--- src/rtl/fifo_write_arbiter.sv ---
// Round-robin arbiter sharing one FIFO write port among NUM_REQ valid/ready producers.
// Bursts of up to MAX_BURST words per grant; FIFO occupancy is mirrored locally.

module fifo_write_arbiter_lane #(
    parameter int DW = 16
) (
    input  logic          sel_i,
    input  logic          busy_i,
    input  logic          full_i,
    input  logic          valid_i,
    input  logic [DW-1:0] data_i,
    output logic          ready_o,
    output logic          hs_o,
    output logic          valid_o,
    output logic [DW-1:0] data_o
);
    // Ready is a function of registered state only, never of valid.
    assign ready_o = sel_i & busy_i & ~full_i;
    assign hs_o    = ready_o & valid_i;
    assign valid_o = sel_i & valid_i;
    assign data_o  = data_i & {DW{sel_i}};
endmodule

module fifo_write_arbiter #(
    parameter int NUM_REQ      = 4,
    parameter int DATA_WIDTH   = 16,
    parameter int FIFO_ENTRIES = 16,
    parameter int MAX_BURST    = 4,
    localparam int GW = $clog2(NUM_REQ),
    localparam int CW = $clog2(FIFO_ENTRIES + 1)
) (
    input  logic                          clk,
    input  logic                          resetn,
    input  logic [NUM_REQ-1:0]            req_valid,
    input  logic [NUM_REQ*DATA_WIDTH-1:0] req_data,
    output logic [NUM_REQ-1:0]            req_ready,
    output logic                          fifo_w_en,
    output logic [DATA_WIDTH-1:0]         fifo_d_in,
    input  logic                          fifo_r_en,
    output logic [CW-1:0]                 fifo_count,
    output logic                          fifo_full,
    output logic                          fifo_empty,
    output logic                          busy,
    output logic [GW-1:0]                 grant_id
);
    localparam int BW = (MAX_BURST > 1) ? $clog2(MAX_BURST) : 1;

    typedef enum logic {IDLE, GRANT} state_e;

    state_e          state_q, state_d;
    logic [GW-1:0]   grant_q, grant_d;
    logic [GW-1:0]   last_q, last_d;
    logic [BW-1:0]   burst_q, burst_d;
    logic [CW-1:0]   count_q, count_d;

    logic [NUM_REQ-1:0]                 lane_sel, lane_hs, lane_vld;
    logic [NUM_REQ-1:0][DATA_WIDTH-1:0] lane_data;
    logic                               full, hs, valid_g, rd;
    logic                               pick_vld;
    logic [GW-1:0]                      pick;

    assign full = (count_q == CW'(FIFO_ENTRIES));

    for (genvar g = 0; g < NUM_REQ; g++) begin : g_lane
        assign lane_sel[g] = (grant_q == GW'(g));
        fifo_write_arbiter_lane #(.DW(DATA_WIDTH)) u_lane (
            .sel_i   (lane_sel[g]),
            .busy_i  (state_q == GRANT),
            .full_i  (full),
            .valid_i (req_valid[g]),
            .data_i  (req_data[g*DATA_WIDTH +: DATA_WIDTH]),
            .ready_o (req_ready[g]),
            .hs_o    (lane_hs[g]),
            .valid_o (lane_vld[g]),
            .data_o  (lane_data[g])
        );
    end

    assign hs      = |lane_hs;
    assign valid_g = |lane_vld;

    always_comb begin
        fifo_d_in = '0;
        for (int i = 0; i < NUM_REQ; i++) fifo_d_in = fifo_d_in | lane_data[i];
    end

    // Scan from farthest to nearest so the first requester after last_q wins.
    always_comb begin
        pick_vld = 1'b0;
        pick     = last_q;
        for (int off = NUM_REQ; off >= 1; off--) begin
            if (req_valid[GW'((int'(last_q) + off) % NUM_REQ)]) begin
                pick_vld = 1'b1;
                pick     = GW'((int'(last_q) + off) % NUM_REQ);
            end
        end
    end

    always_comb begin
        state_d = state_q;
        grant_d = grant_q;
        last_d  = last_q;
        burst_d = burst_q;
        case (state_q)
            IDLE: begin
                if (pick_vld) begin
                    state_d = GRANT;
                    grant_d = pick;
                    last_d  = pick;
                    burst_d = '0;
                end
            end
            GRANT: begin
                // A full stall holds the grant unless the producer withdraws.
                if (!valid_g) begin
                    state_d = IDLE;
                end else if (hs) begin
                    if (burst_q == BW'(MAX_BURST - 1)) state_d = IDLE;
                    else                               burst_d = burst_q + BW'(1);
                end
            end
            default: state_d = IDLE;
        endcase
    end

    // Reads of an empty FIFO are ignored, matching the FIFO's own behaviour.
    assign rd = fifo_r_en && (count_q != '0);

    always_comb begin
        count_d = count_q;
        if (hs && !rd)      count_d = count_q + CW'(1);
        else if (!hs && rd) count_d = count_q - CW'(1);
    end

    always_ff @(posedge clk or negedge resetn) begin
        if (!resetn) begin
            state_q <= IDLE;
            grant_q <= '0;
            last_q  <= GW'(NUM_REQ - 1);
            burst_q <= '0;
            count_q <= '0;
        end else begin
            state_q <= state_d;
            grant_q <= grant_d;
            last_q  <= last_d;
            burst_q <= burst_d;
            count_q <= count_d;
        end
    end

    assign fifo_w_en  = hs;
    assign fifo_count = count_q;
    assign fifo_full  = full;
    assign fifo_empty = (count_q == '0);
    assign busy       = (state_q == GRANT);
    assign grant_id   = grant_q;
endmodule

--- config.mk ---
export PLATFORM = ihp-sg13g2
export DESIGN_NAME = fifo_write_arbiter
export DESIGN_NICKNAME = d
export VERILOG_FILES = /design/src/rtl/fifo_write_arbiter.sv
export SDC_FILE = /design/constraint.sdc
export NUM_CORES = 1
export LEC_CHECK = 0
export ABC_AREA = 1
export BUFFER_PORTS_ARGS = -buffer_cell sg13g2_buf_2
export CAP_MARGIN = 20
export CORE_ASPECT_RATIO = 1.1
export CORE_MARGIN = 17
export CORE_UTILIZATION = 42
export DETAILED_ROUTE_END_ITERATION = 8
export PLACE_DENSITY = 0.81
export SKIP_CTS_REPAIR_TIMING = 1
export SLEW_MARGIN = 20
export SYNTH_ARGS = -nofsm -noshare
export SYNTH_HDL_FRONTEND = slang
export SYNTH_SLANG_ARGS = --single-unit
--- constraint.sdc ---
create_clock -name clk -period 1.7 [get_ports clk]
set_input_delay 0.17 -clock clk [delete_from_list [all_inputs] [get_ports clk]]
set_output_delay 0.17 -clock clk [all_outputs]
set_load 0.02 [all_outputs]
==> results of run 1 <==
==> worst max path at each step <==
| stage | from | to | slack (ns) | depth (start not counted) |
|---|---|---|---|---|
| 2_1_floorplan | grant_id[0]$_DFFE_PN0P_ | fifo_count[4]$_DFFE_PN0P_ | 0.38 | 12 |
| 3_3_place_gp | fifo_count[2]$_DFFE_PN0P_ | fifo_count[4]$_DFFE_PN0P_ | 0.42 | 11 |
| 3_5_place_dp | fifo_count[2]$_DFFE_PN0P_ | fifo_count[4]$_DFFE_PN0P_ | 0.37 | 11 |
| 4_1_cts | grant_id[1]$_DFFE_PN0P_ | fifo_d_in[9] | 0.30 | 6 |
| 5_1_grt | fifo_count[0]$_DFFE_PN0P_ | fifo_count[4]$_DFFE_PN0P_ | 0.16 | 11 |
| 6_report | grant_id[1]$_DFFE_PN0P_ | fifo_d_in[9] | 0.30 | 6 |
==> per-layer routing <==
metal	GRT usage	vias to the layer above	wire [um]
Metal1	-	851	-
Metal2	0.174	695	3110
Metal3	0.142	38	3440
Metal4	0	2	97
Metal5	0	-	3
==> sequential cells by signal, summed over array words and instances (netlist names) <==
register	flops
busy	1
burst_q	2
fifo_count	5
last_q	2
grant_id	2
==> cell type report <==
| type | count | area [sq um] | area share |
|---|---|---|---|
| inverter | 21 | 114 | 0.0380 |
| clock buffer | 3 | 27.2 | 0.00904 |
| timing repair buffer | 111 | 989 | 0.329 |
| sequential | 12 | 588 | 0.195 |
| multi-input combinational | 144 | 1290 | 0.429 |
==> metrics by stage <==
stage / cells / setup slack [ns] / instance area [sq um] / total power [mW] / utilization
6_report: 291 / 0.296 / 3010 / 2.39 / 0.668
5_1_grt: 291 / 0.159 / 3010 / 2.57 / 0.668
4_1_cts: 291 / 0.300 / 3010 / 2.39 / 0.668
3_5_place_dp: 288 / 0.370 / 2980 / 2.30 / 0.662
3_3_place_gp: 288 / 0.424 / 2980 / 2.27 / 0.662
2_1_floorplan: 186 / 0.377 / 2060 / 1.73 / -
==> worst max-delay path, cell delays in order (launching register included) <==
cell and delay [ns]:
dfrbpq_1 0.26, inv_1 0.12, nor2_1 0.20, buf_1 0.21
a22oi_1 0.11, nand2_1 0.06, buf_2 0.11
==> report_power, final <==
part,switching [mW],internal (mW),total [mW]
clock network,0.0559,0.0354,0.0913
registers,0.0991,0.591,0.690
logic,0.992,0.617,1.61
total,1.15,1.24,2.39
==> kinds of logic after synthesis <==
kind of cell / Yosys count / share of synthesized area
AO/OA/AOI/OAI: 54 / 0.273
buffers and inverters: 30 / 0.0881
flip-flops: 12 / 0.285
AND/OR/NAND/NOR: 87 / 0.332
XOR/XNOR: 3 / 0.0211
==> cells in the final DEF, fill, tap and decap left out <==
cell type	instances
a21o_1	3
a21oi_1	9
a21oi_2	1
a22oi_1	32
and2_1	2
buf_1	10
buf_2	104
dfrbpq_1	12
inv_1	21
nand2_1	49
nand2_2	1
nand2b_1	2
nand3_1	12
nor2_1	13
nor2_2	3
nor2b_1	5
o21ai_1	9
xnor2_1	2
xor2_1	1
==> Yosys cell counts, drive strengths merged <==
library cell / number
a21o: 3
a21oi: 10
a22oi: 32
and2: 2
buf: 9
dfrbpq: 12
inv: 21
nand2: 50
nand2b: 2
nand3: 12
nor2: 16
nor2b: 5
o21ai: 9
xnor2: 2
xor2: 1
==> metrics, run 1 <==
status completed; final hold vios 0; initial core utilization 0.457; Routed WL 6650 um; WP data arrival approximately 1.2 ns; # IOs 102; Peak VDD IR 6.70 mV; vias ~1600; Antenna Nets Post-Route 0; Clock Latency Late Sink 0.17 ns; Syn Area/Cell approximately 11 sq um; LEAKAGE ~110 nW; Max Cap Viol 0; Final TNS setup 0 ns; HPWL after detailed placement roughly 6000 um; reg2reg setup slack around 0.32 ns; CP Class reg2out; share of layout cells above drive strength 1 0.375; YS warnings 1; Rows 18; Syn-to-layout area delta 46.0%; Vias/cell 5.45; maximum clock rate 712 MHz; Fillers ~280; GPL Wtd Cong 0.460; worst-path maximum fanout 8; first-pass GRT wire length ~9400 um; #FFs+latches synth 12; Total GRT Usage 0.0782; remaining global-route overflow 0; Layout Nets around 360; Die Y about 110 um; CTS Buffer Depth 2; worst slew pin tran about 0.21 ns; Syn Inst Count 186; sequential share of the synthesized area 0.285; Worst setup EP type primary output; chip width 101 um; Worst Hold Slack 0.208 ns; Antenna Cells 0; Worst slew margin 0.918; H-tree levels 1; total CTS buffers 3; Slew Limit Fails 0; top-area cell type share of the netlist area 0.285; Tapcells 0; Pre-Repair DR Iteration Count 4; Net Count, Synth 257; max-fanout violation count 0; IO Port Bufs 101; Crit path required time 1.53 ns; skew final 0.0133 ns; Mapped Area 2060 sq um; Synth area leaders dfrbpq_1, nand2_1, a22oi_1; CTS Sinks 12; Worst R2R Path Depth 11; root buf cell buf_2; final worst path period share 0.826; DRT iter0 DRCs 78; DIE AREA 10800 sq um; RSZ-0062 raised after global routing no; worst reg2reg path startpoint fifo_count[2]$_DFFE_PN0P_; initial antenna violation count 0; fin crit period between 1 and 1.5 ns; PD cells a little under 800 nW/um^2; largest net degree at the start of global routing 9; final setup vio count 0; r2r endpoint fifo_count[4]$_DFFE_PN0P_; synth unique cells 19; Critical Path Start Type flop; Hold Path Class in2async; DRC 0; number of global-route vias before repair 1552; WL per Instance 22.9 um; cell taking the most area after synthesis dfrbpq_1; CTS tree done; core box area between 4000 and 5000 sq um; Reg clk slew, reported paths ~0.080 ns
Power figures use the tool's default switching activity.
==> inputs of run 2 (changes only) <==
--- a/config.mk
+++ b/config.mk
@@ -5,14 +5,14 @@
 export SDC_FILE = /design/constraint.sdc
 export NUM_CORES = 1
 export LEC_CHECK = 0
-export ABC_AREA = 1
+export ABC_AREA = 0
 export BUFFER_PORTS_ARGS = -buffer_cell sg13g2_buf_2
 export CAP_MARGIN = 20
 export CORE_ASPECT_RATIO = 1.1
 export CORE_MARGIN = 17
 export CORE_UTILIZATION = 42
 export DETAILED_ROUTE_END_ITERATION = 8
-export PLACE_DENSITY = 0.81
+export PLACE_DENSITY = 0.82
 export SKIP_CTS_REPAIR_TIMING = 1
 export SLEW_MARGIN = 20
 export SYNTH_ARGS = -nofsm -noshare
==> constraint.sdc (replaced) <==
create_clock -name clk -period 1.5 [get_ports clk]
set_input_delay 0.15 -clock clk [delete_from_list [all_inputs] [get_ports clk]]
set_output_delay 0.15 -clock clk [all_outputs]
set_load 0.02 [all_outputs]
==> metrics, run 2 <==
status completed; Mapped Area 2050 sq um (-0.70%); Slew Limit Fails 0 (unchanged); Syn-to-layout area delta 44.6%; internal power of the cells 1.61 mW (+29%); reg2reg setup slack 0.26 ns (-0.06 ns); Max Cap Viol 0 (unchanged); Reg clk slew, reported paths 0.06 ns (-0.02 ns); initial antenna violation count 0 (unchanged); fin crit period 1.41 ns; Rows 18 (unchanged); synth unique cells 25 (+6); Worst R2R Path Depth 5 (-6); Die Y 107 um (-0.24%); Worst slew margin 0.855 (-0.0629); Logic pwr share 0.642 (-0.031); worst reg2reg path startpoint fifo_count[2]$_DFFE_PN0P_; Sw Share 0.376 (-0.104); Final TNS setup 0 ns (unchanged); Worst setup EP type primary output; post-synthesis simple-gate area fraction 0.179 (-0.153); total CTS buffers 3 (unchanged); IO Port Bufs 101 (unchanged); Syn Inst Count 110 (-41%); Non-Filler Instances 210 (-28%); GPL Wtd Cong 0.539 (+17%); CTS Sinks 12 (unchanged); core box area 4510 sq um (unchanged); vias 1307 (-18%); final instance area 2960 sq um (-1.7%); DRT iter0 DRCs 142 (+82%); Syn Area/Cell 18.6 sq um (+68%); max-fanout violation count 0 (unchanged); LEAKAGE 117 nW (+10%); Total Power 2.58 mW (+7.9%); first-pass GRT wire length 10100 um (+6.5%); most frequent cells in the layout buf_2, mux4_1, dfrbpq_1; Pre-Repair DR Iteration Count 4 (unchanged); largest net degree at the start of global routing 9 (unchanged); switching pwr 0.970 mW (-15%); WP data arrival 1.26 ns (+0.03 ns); Tapcells 0 (unchanged); Largest register FFs 5 (unchanged); top_reg_cell synth dfrbpq_1; DIE AREA 10800 sq um (-0.47%); Peak VDD IR 5.02 mV (-25%); Antenna Cells 0 (unchanged); DRC 0 (unchanged); Flop pwr share 0.320 (+0.031); YS warnings 1 (unchanged); Antenna Nets Post-Route 0 (unchanged); Clock power frac 0.039 (about the same); final core utilization 0.657 (-0.0113); grt Metal3 use 0.0911 (-0.0507); H-tree levels 1 (unchanged); final setup vio count 0 (unchanged); commonest non-fill, non-tap cell in the layout buf_2; post-synthesis compound-gate area fraction 0.0567 (-0.217); Total GRT Usage 0.0889 (+0.0107); grt Metal2 use 0.282 (+0.108); Fillers 231 (-16%); root buf cell buf_2; Metal4 Use GR 0.00734 (+0.00734); Crit path required time 1.35 ns (-0.18 ns); chip width 101 um (-0.24%); most common library cells after synthesis mux4_1, dfrbpq_1, buf_1, nor2_1, nor3_1; RSZ-0062 raised after global routing no; top-area cell type share of the netlist area 0.335 (+0.0497); remaining global-route overflow 0 (unchanged); post-synthesis xor/xnor area fraction 0.0426 (+0.0214); Net Count, Synth 181 (-30%); CTS tree done; #FFs+latches synth 12 (unchanged); worst slew pin tran 0.364 ns (+0.158 ns); GRT busiest layer Metal2; cell taking the most area after synthesis mux4_1; placed cell count 207 (-28%); sequential share of the synthesized area 0.287 (+0.00186); HPWL after detailed placement 6060 um (+2.1%); main combinational cell family by area after synthesis multiplexers; Vias/cell 6.22 (+14%); Clock Latency Late Sink 0.16 ns (about the same); Critical Path Start Type flop; Area after DPL 2930 sq um (-1.7%); initial core utilization 0.454 (-0.00322); # IOs 102 (unchanged); share of layout cells above drive strength 1 0.519 (+0.144); r2r endpoint fifo_count[1]$_DFFE_PN0P_; Hold Path Class in2async; skew final 0.00175 ns (-0.0115 ns); multiplexer area fraction after synthesis 0.371 (+0.371); final worst path period share 0.940; final hold vios 0 (unchanged); Layout Nets 283 (-22%); Routed WL 6820 um (+2.6%); count leader, synth mux4_1; number of global-route vias before repair 1327 (-14%); Synth area leaders mux4_1, dfrbpq_1, nor3_1; WL per Instance 32.5 um (+42%); worst-path maximum fanout 8 (unchanged); PD cells 871 nW/um^2 (+9.8%); CTS Buffer Depth 2 (unchanged); CP Class reg2out; maximum clock rate around 700 MHz
[run 2: cell families after synthesis]
| logic type | count (synthesis) |
|---|---|
| simple gates | 40 |
| buf+inv | 18 |
| xor+xnor | 6 |
| mux | 22 |
| flops | 12 |
| compound gates | 12 |
[run 2: layout make-up]
class,instances,area (sq um),share of cell area
Clock buffer,3,27.2,0.00920
Inverter,7,38.1,0.0129
Multi-Input combinational cell,80,1330,0.449
Sequential cell,12,588,0.199
Timing Repair Buffer,108,976,0.330
[run 2: per-layer routing]
layer,share of wire,routed length (um)
Metal2,0.66,4470
Metal3,0.30,2010
Metal4,0.049,334
Metal5,0,0
[run 2: critical path, stage by stage, from the launching register on]
cell      delay (ns)
dfrbpq_1        0.30
buf_1           0.35
mux4_1          0.33
buf_2           0.11
[run 2: how the worst max path moves through the flow]
stage | start | endpoint | slack, ns | cells past startpoint
after floorplan | fifo_count[2]$_DFFE_PN0P_ | fifo_count[3]$_DFFE_PN0P_ | 0.36 | 6
after global placement | grant_id[1]$_DFFE_PN0P_ | fifo_d_in[15] | 0.34 | 3
after detailed placement | grant_id[1]$_DFFE_PN0P_ | fifo_d_in[2] | 0.29 | 3
after CTS | grant_id[1]$_DFFE_PN0P_ | fifo_d_in[2] | 0.09 | 3
after global routing | fifo_count[2]$_DFFE_PN0P_ | fifo_w_en | 0.01 | 5
final | grant_id[1]$_DFFE_PN0P_ | fifo_d_in[2] | 0.09 | 3
[run 2: power groups by stage]
| stage | registers [mW] | clock network [mW] | logic (mW) |
|---|---|---|---|
| 2_1_floorplan | 0.820 | 0 | 1.17 |
| 3_3_place_gp | 0.819 | 0 | 1.61 |
| 3_5_place_dp | 0.831 | 0 | 1.66 |
| 4_1_cts | 0.824 | 0.103 | 1.67 |
| 5_1_grt | 0.844 | 0.115 | 1.77 |
| 6_report | 0.824 | 0.0999 | 1.65 |
[run 2: per-stage QoR]
step	hold slack (ns)	setup slack, ns
final	0.189	0.0900
after global placement	0.292	0.344
after floorplan	0.247	0.362
after detailed placement	0.297	0.291
after global routing	0.174	0.0143
after CTS	0.182	0.0896
==> inputs of run 3 (changes only) <==
--- a/config.mk
+++ b/config.mk
@@ -5,14 +5,14 @@
 export SDC_FILE = /design/constraint.sdc
 export NUM_CORES = 1
 export LEC_CHECK = 0
-export ABC_AREA = 0
+export ABC_AREA = 1
 export BUFFER_PORTS_ARGS = -buffer_cell sg13g2_buf_2
 export CAP_MARGIN = 20
 export CORE_ASPECT_RATIO = 1.1
 export CORE_MARGIN = 17
 export CORE_UTILIZATION = 42
 export DETAILED_ROUTE_END_ITERATION = 8
-export PLACE_DENSITY = 0.82
+export PLACE_DENSITY = 0.81
 export SKIP_CTS_REPAIR_TIMING = 1
 export SLEW_MARGIN = 20
 export SYNTH_ARGS = -nofsm -noshare
==> metrics, run 3 (synthesis results as in run 1) <==
status completed; Antenna Nets Post-Route 0 (unchanged); Clock Latency Late Sink 0.17 ns (about the same); worst-path maximum fanout 8 (unchanged); commonest non-fill, non-tap cell in the layout buf_2; r2r endpoint fifo_count[3]$_DFFE_PN0P_; HPWL after detailed placement 5880 um (-3.0%); CP Class reg2out; core box area 4510 sq um (unchanged); setup ws final 0.148 ns (+0.0585 ns); initial antenna violation count 0 (unchanged); root buf cell buf_2; Tapcells 0 (unchanged); DP Worst Slack 0.173 ns (-0.118 ns); final setup vio count 0 (unchanged); multi-input logic area 1300 sq um (-2.6%); Routed WL 6620 um (-3.0%); Max Cap Viol 0 (unchanged); Worst setup EP type primary output; fin crit period 1.35 ns (-0.0585 ns); chip width 101 um (+0.24%); Critical Path Start Type flop; Worst slew margin 0.911 (+0.0567); Hold Path Class in2async; Sw Share 0.479 (+0.103); reg2reg setup slack 0.19 ns (-0.07 ns); Die Y 107 um (+0.24%); max-fanout violation count 0 (unchanged); Antenna Cells 0 (unchanged); Rows 18 (unchanged); GPL Wtd Cong 0.460 (-15%); Peak VDD IR 15.3 mV (+200%); Vias/cell 5.35 (-14%); DIE AREA 10800 sq um (+0.48%); Clock power frac 0.039 (about the same); worst slew pin tran 0.222 ns (-0.142 ns); Syn-to-layout area delta 46.7%; WL per Instance 22.7 um (-30%); Logic pwr share 0.673 (+0.031); switching pwr 1.30 mW (+34%); final worst path period share 0.901 (-0.0390); IO Port Bufs 101 (unchanged); DRC 0 (unchanged); total CTS buffers 3 (unchanged); final hold vios 0 (unchanged); Layout Nets 365 (+29%); Slew Limit Fails 0 (unchanged); WP data arrival 1.20 ns (-0.06 ns); CTS tree done; Fillers 250 (+8.2%); number of global-route vias before repair 1552 (+17%); internal power of the cells 1.42 mW (-12%); Largest register FFs 5 (unchanged); RSZ-0062 raised after global routing no; LEAKAGE 110 nW (-5.8%); Worst R2R Path Depth 11 (+6); initial core utilization 0.457 (+0.00322); skew final 0.0114 ns (+0.00960 ns); H-tree levels 1 (unchanged); Reg clk slew, reported paths 0.08 ns (+0.02 ns); share of layout cells above drive strength 1 0.380 (-0.139); maximum clock rate 740 MHz (+4.3%); register area 588 sq um (unchanged); DRT iter0 DRCs 108 (-24%); first-pass GRT wire length 9240 um (-8.1%); remaining global-route overflow 0 (unchanged); most frequent cells in the layout buf_2, nand2_1, a22oi_1; Crit path required time 1.35 ns (about the same); Final TNS setup 0 ns (unchanged); Flop pwr share 0.289 (-0.031); Pre-Repair DR Iteration Count 4 (unchanged); Total GRT Usage 0.0766 (-0.0123); CTS Sinks 12 (unchanged); PD cells 900 nW/um^2 (+3.3%); worst reg2reg path startpoint fifo_count[2]$_DFFE_PN0P_; CTS Buffer Depth 2 (unchanged); vias 1562 (+20%); # IOs 102 (unchanged); largest net degree at the start of global routing 9 (unchanged)
-- run 3: how the worst max path moves through the flow --
stage	slack (ns)	depth (start not counted)	endpoint	startpoint
after floorplan	0.18	12	fifo_count[4]$_DFFE_PN0P_	grant_id[0]$_DFFE_PN0P_
after global placement	0.22	10	fifo_count[3]$_DFFE_PN0P_	fifo_count[2]$_DFFE_PN0P_
after detailed placement	0.17	10	fifo_count[3]$_DFFE_PN0P_	fifo_count[2]$_DFFE_PN0P_
after CTS	0.14	10	fifo_count[3]$_DFFE_PN0P_	fifo_count[2]$_DFFE_PN0P_
after global routing	0.01	6	fifo_d_in[12]	grant_id[1]$_DFFE_PN0P_
final	0.15	6	fifo_d_in[12]	grant_id[1]$_DFFE_PN0P_
-- run 3: worst max-delay path, stage by stage (launching register included) --
cell and delay [ns]:
dfrbpq_1 0.25, inv_1 0.11, nor2_1 0.21, buf_1 0.22, a22oi_1 0.11, nand2_1 0.05
buf_2 0.10
-- run 3: area by class of cell --
| class | instances | share of cell area |
|---|---|---|
| timing repair buffer | 112 | 0.330 |
| multi-input combinational | 144 | 0.429 |
| clock buffer | 3 | 0.00900 |
| inverter | 21 | 0.0378 |
| sequential | 12 | 0.194 |
-- run 3: through the flow --
stage / total power [mW] / hold WS [ns] / utilization / cell area, sq um / instances
2_1_floorplan: 1.96 / 0.247 / - / 2060 / 186
3_3_place_gp: 2.58 / 0.296 / 0.662 / 2980 / 288
3_5_place_dp: 2.60 / 0.304 / 0.662 / 2980 / 288
4_1_cts: 2.71 / 0.188 / 0.668 / 3010 / 291
5_1_grt: 2.92 / 0.185 / 0.671 / 3020 / 292
6_report: 2.72 / 0.186 / 0.671 / 3020 / 292
-- run 3: power by group through the flow --
stage | sequential [mW] | combinational, mW | clock, mW
6_report | 0.785 | 1.83 | 0.105
5_1_grt | 0.802 | 2.00 | 0.118
4_1_cts | 0.783 | 1.82 | 0.105
3_5_place_dp | 0.792 | 1.81 | 0
3_3_place_gp | 0.788 | 1.79 | 0
2_1_floorplan | 0.819 | 1.14 | 0
-- run 3: layer usage --
metal   share of wire  GRT usage  wire [um]  up-vias
Metal2           0.47      0.174       3130      694
Metal3           0.52      0.136       3420       15
Metal4         0.0095          0         63        0
Metal5              0          0          0        -
Metal1              -          -          -      853
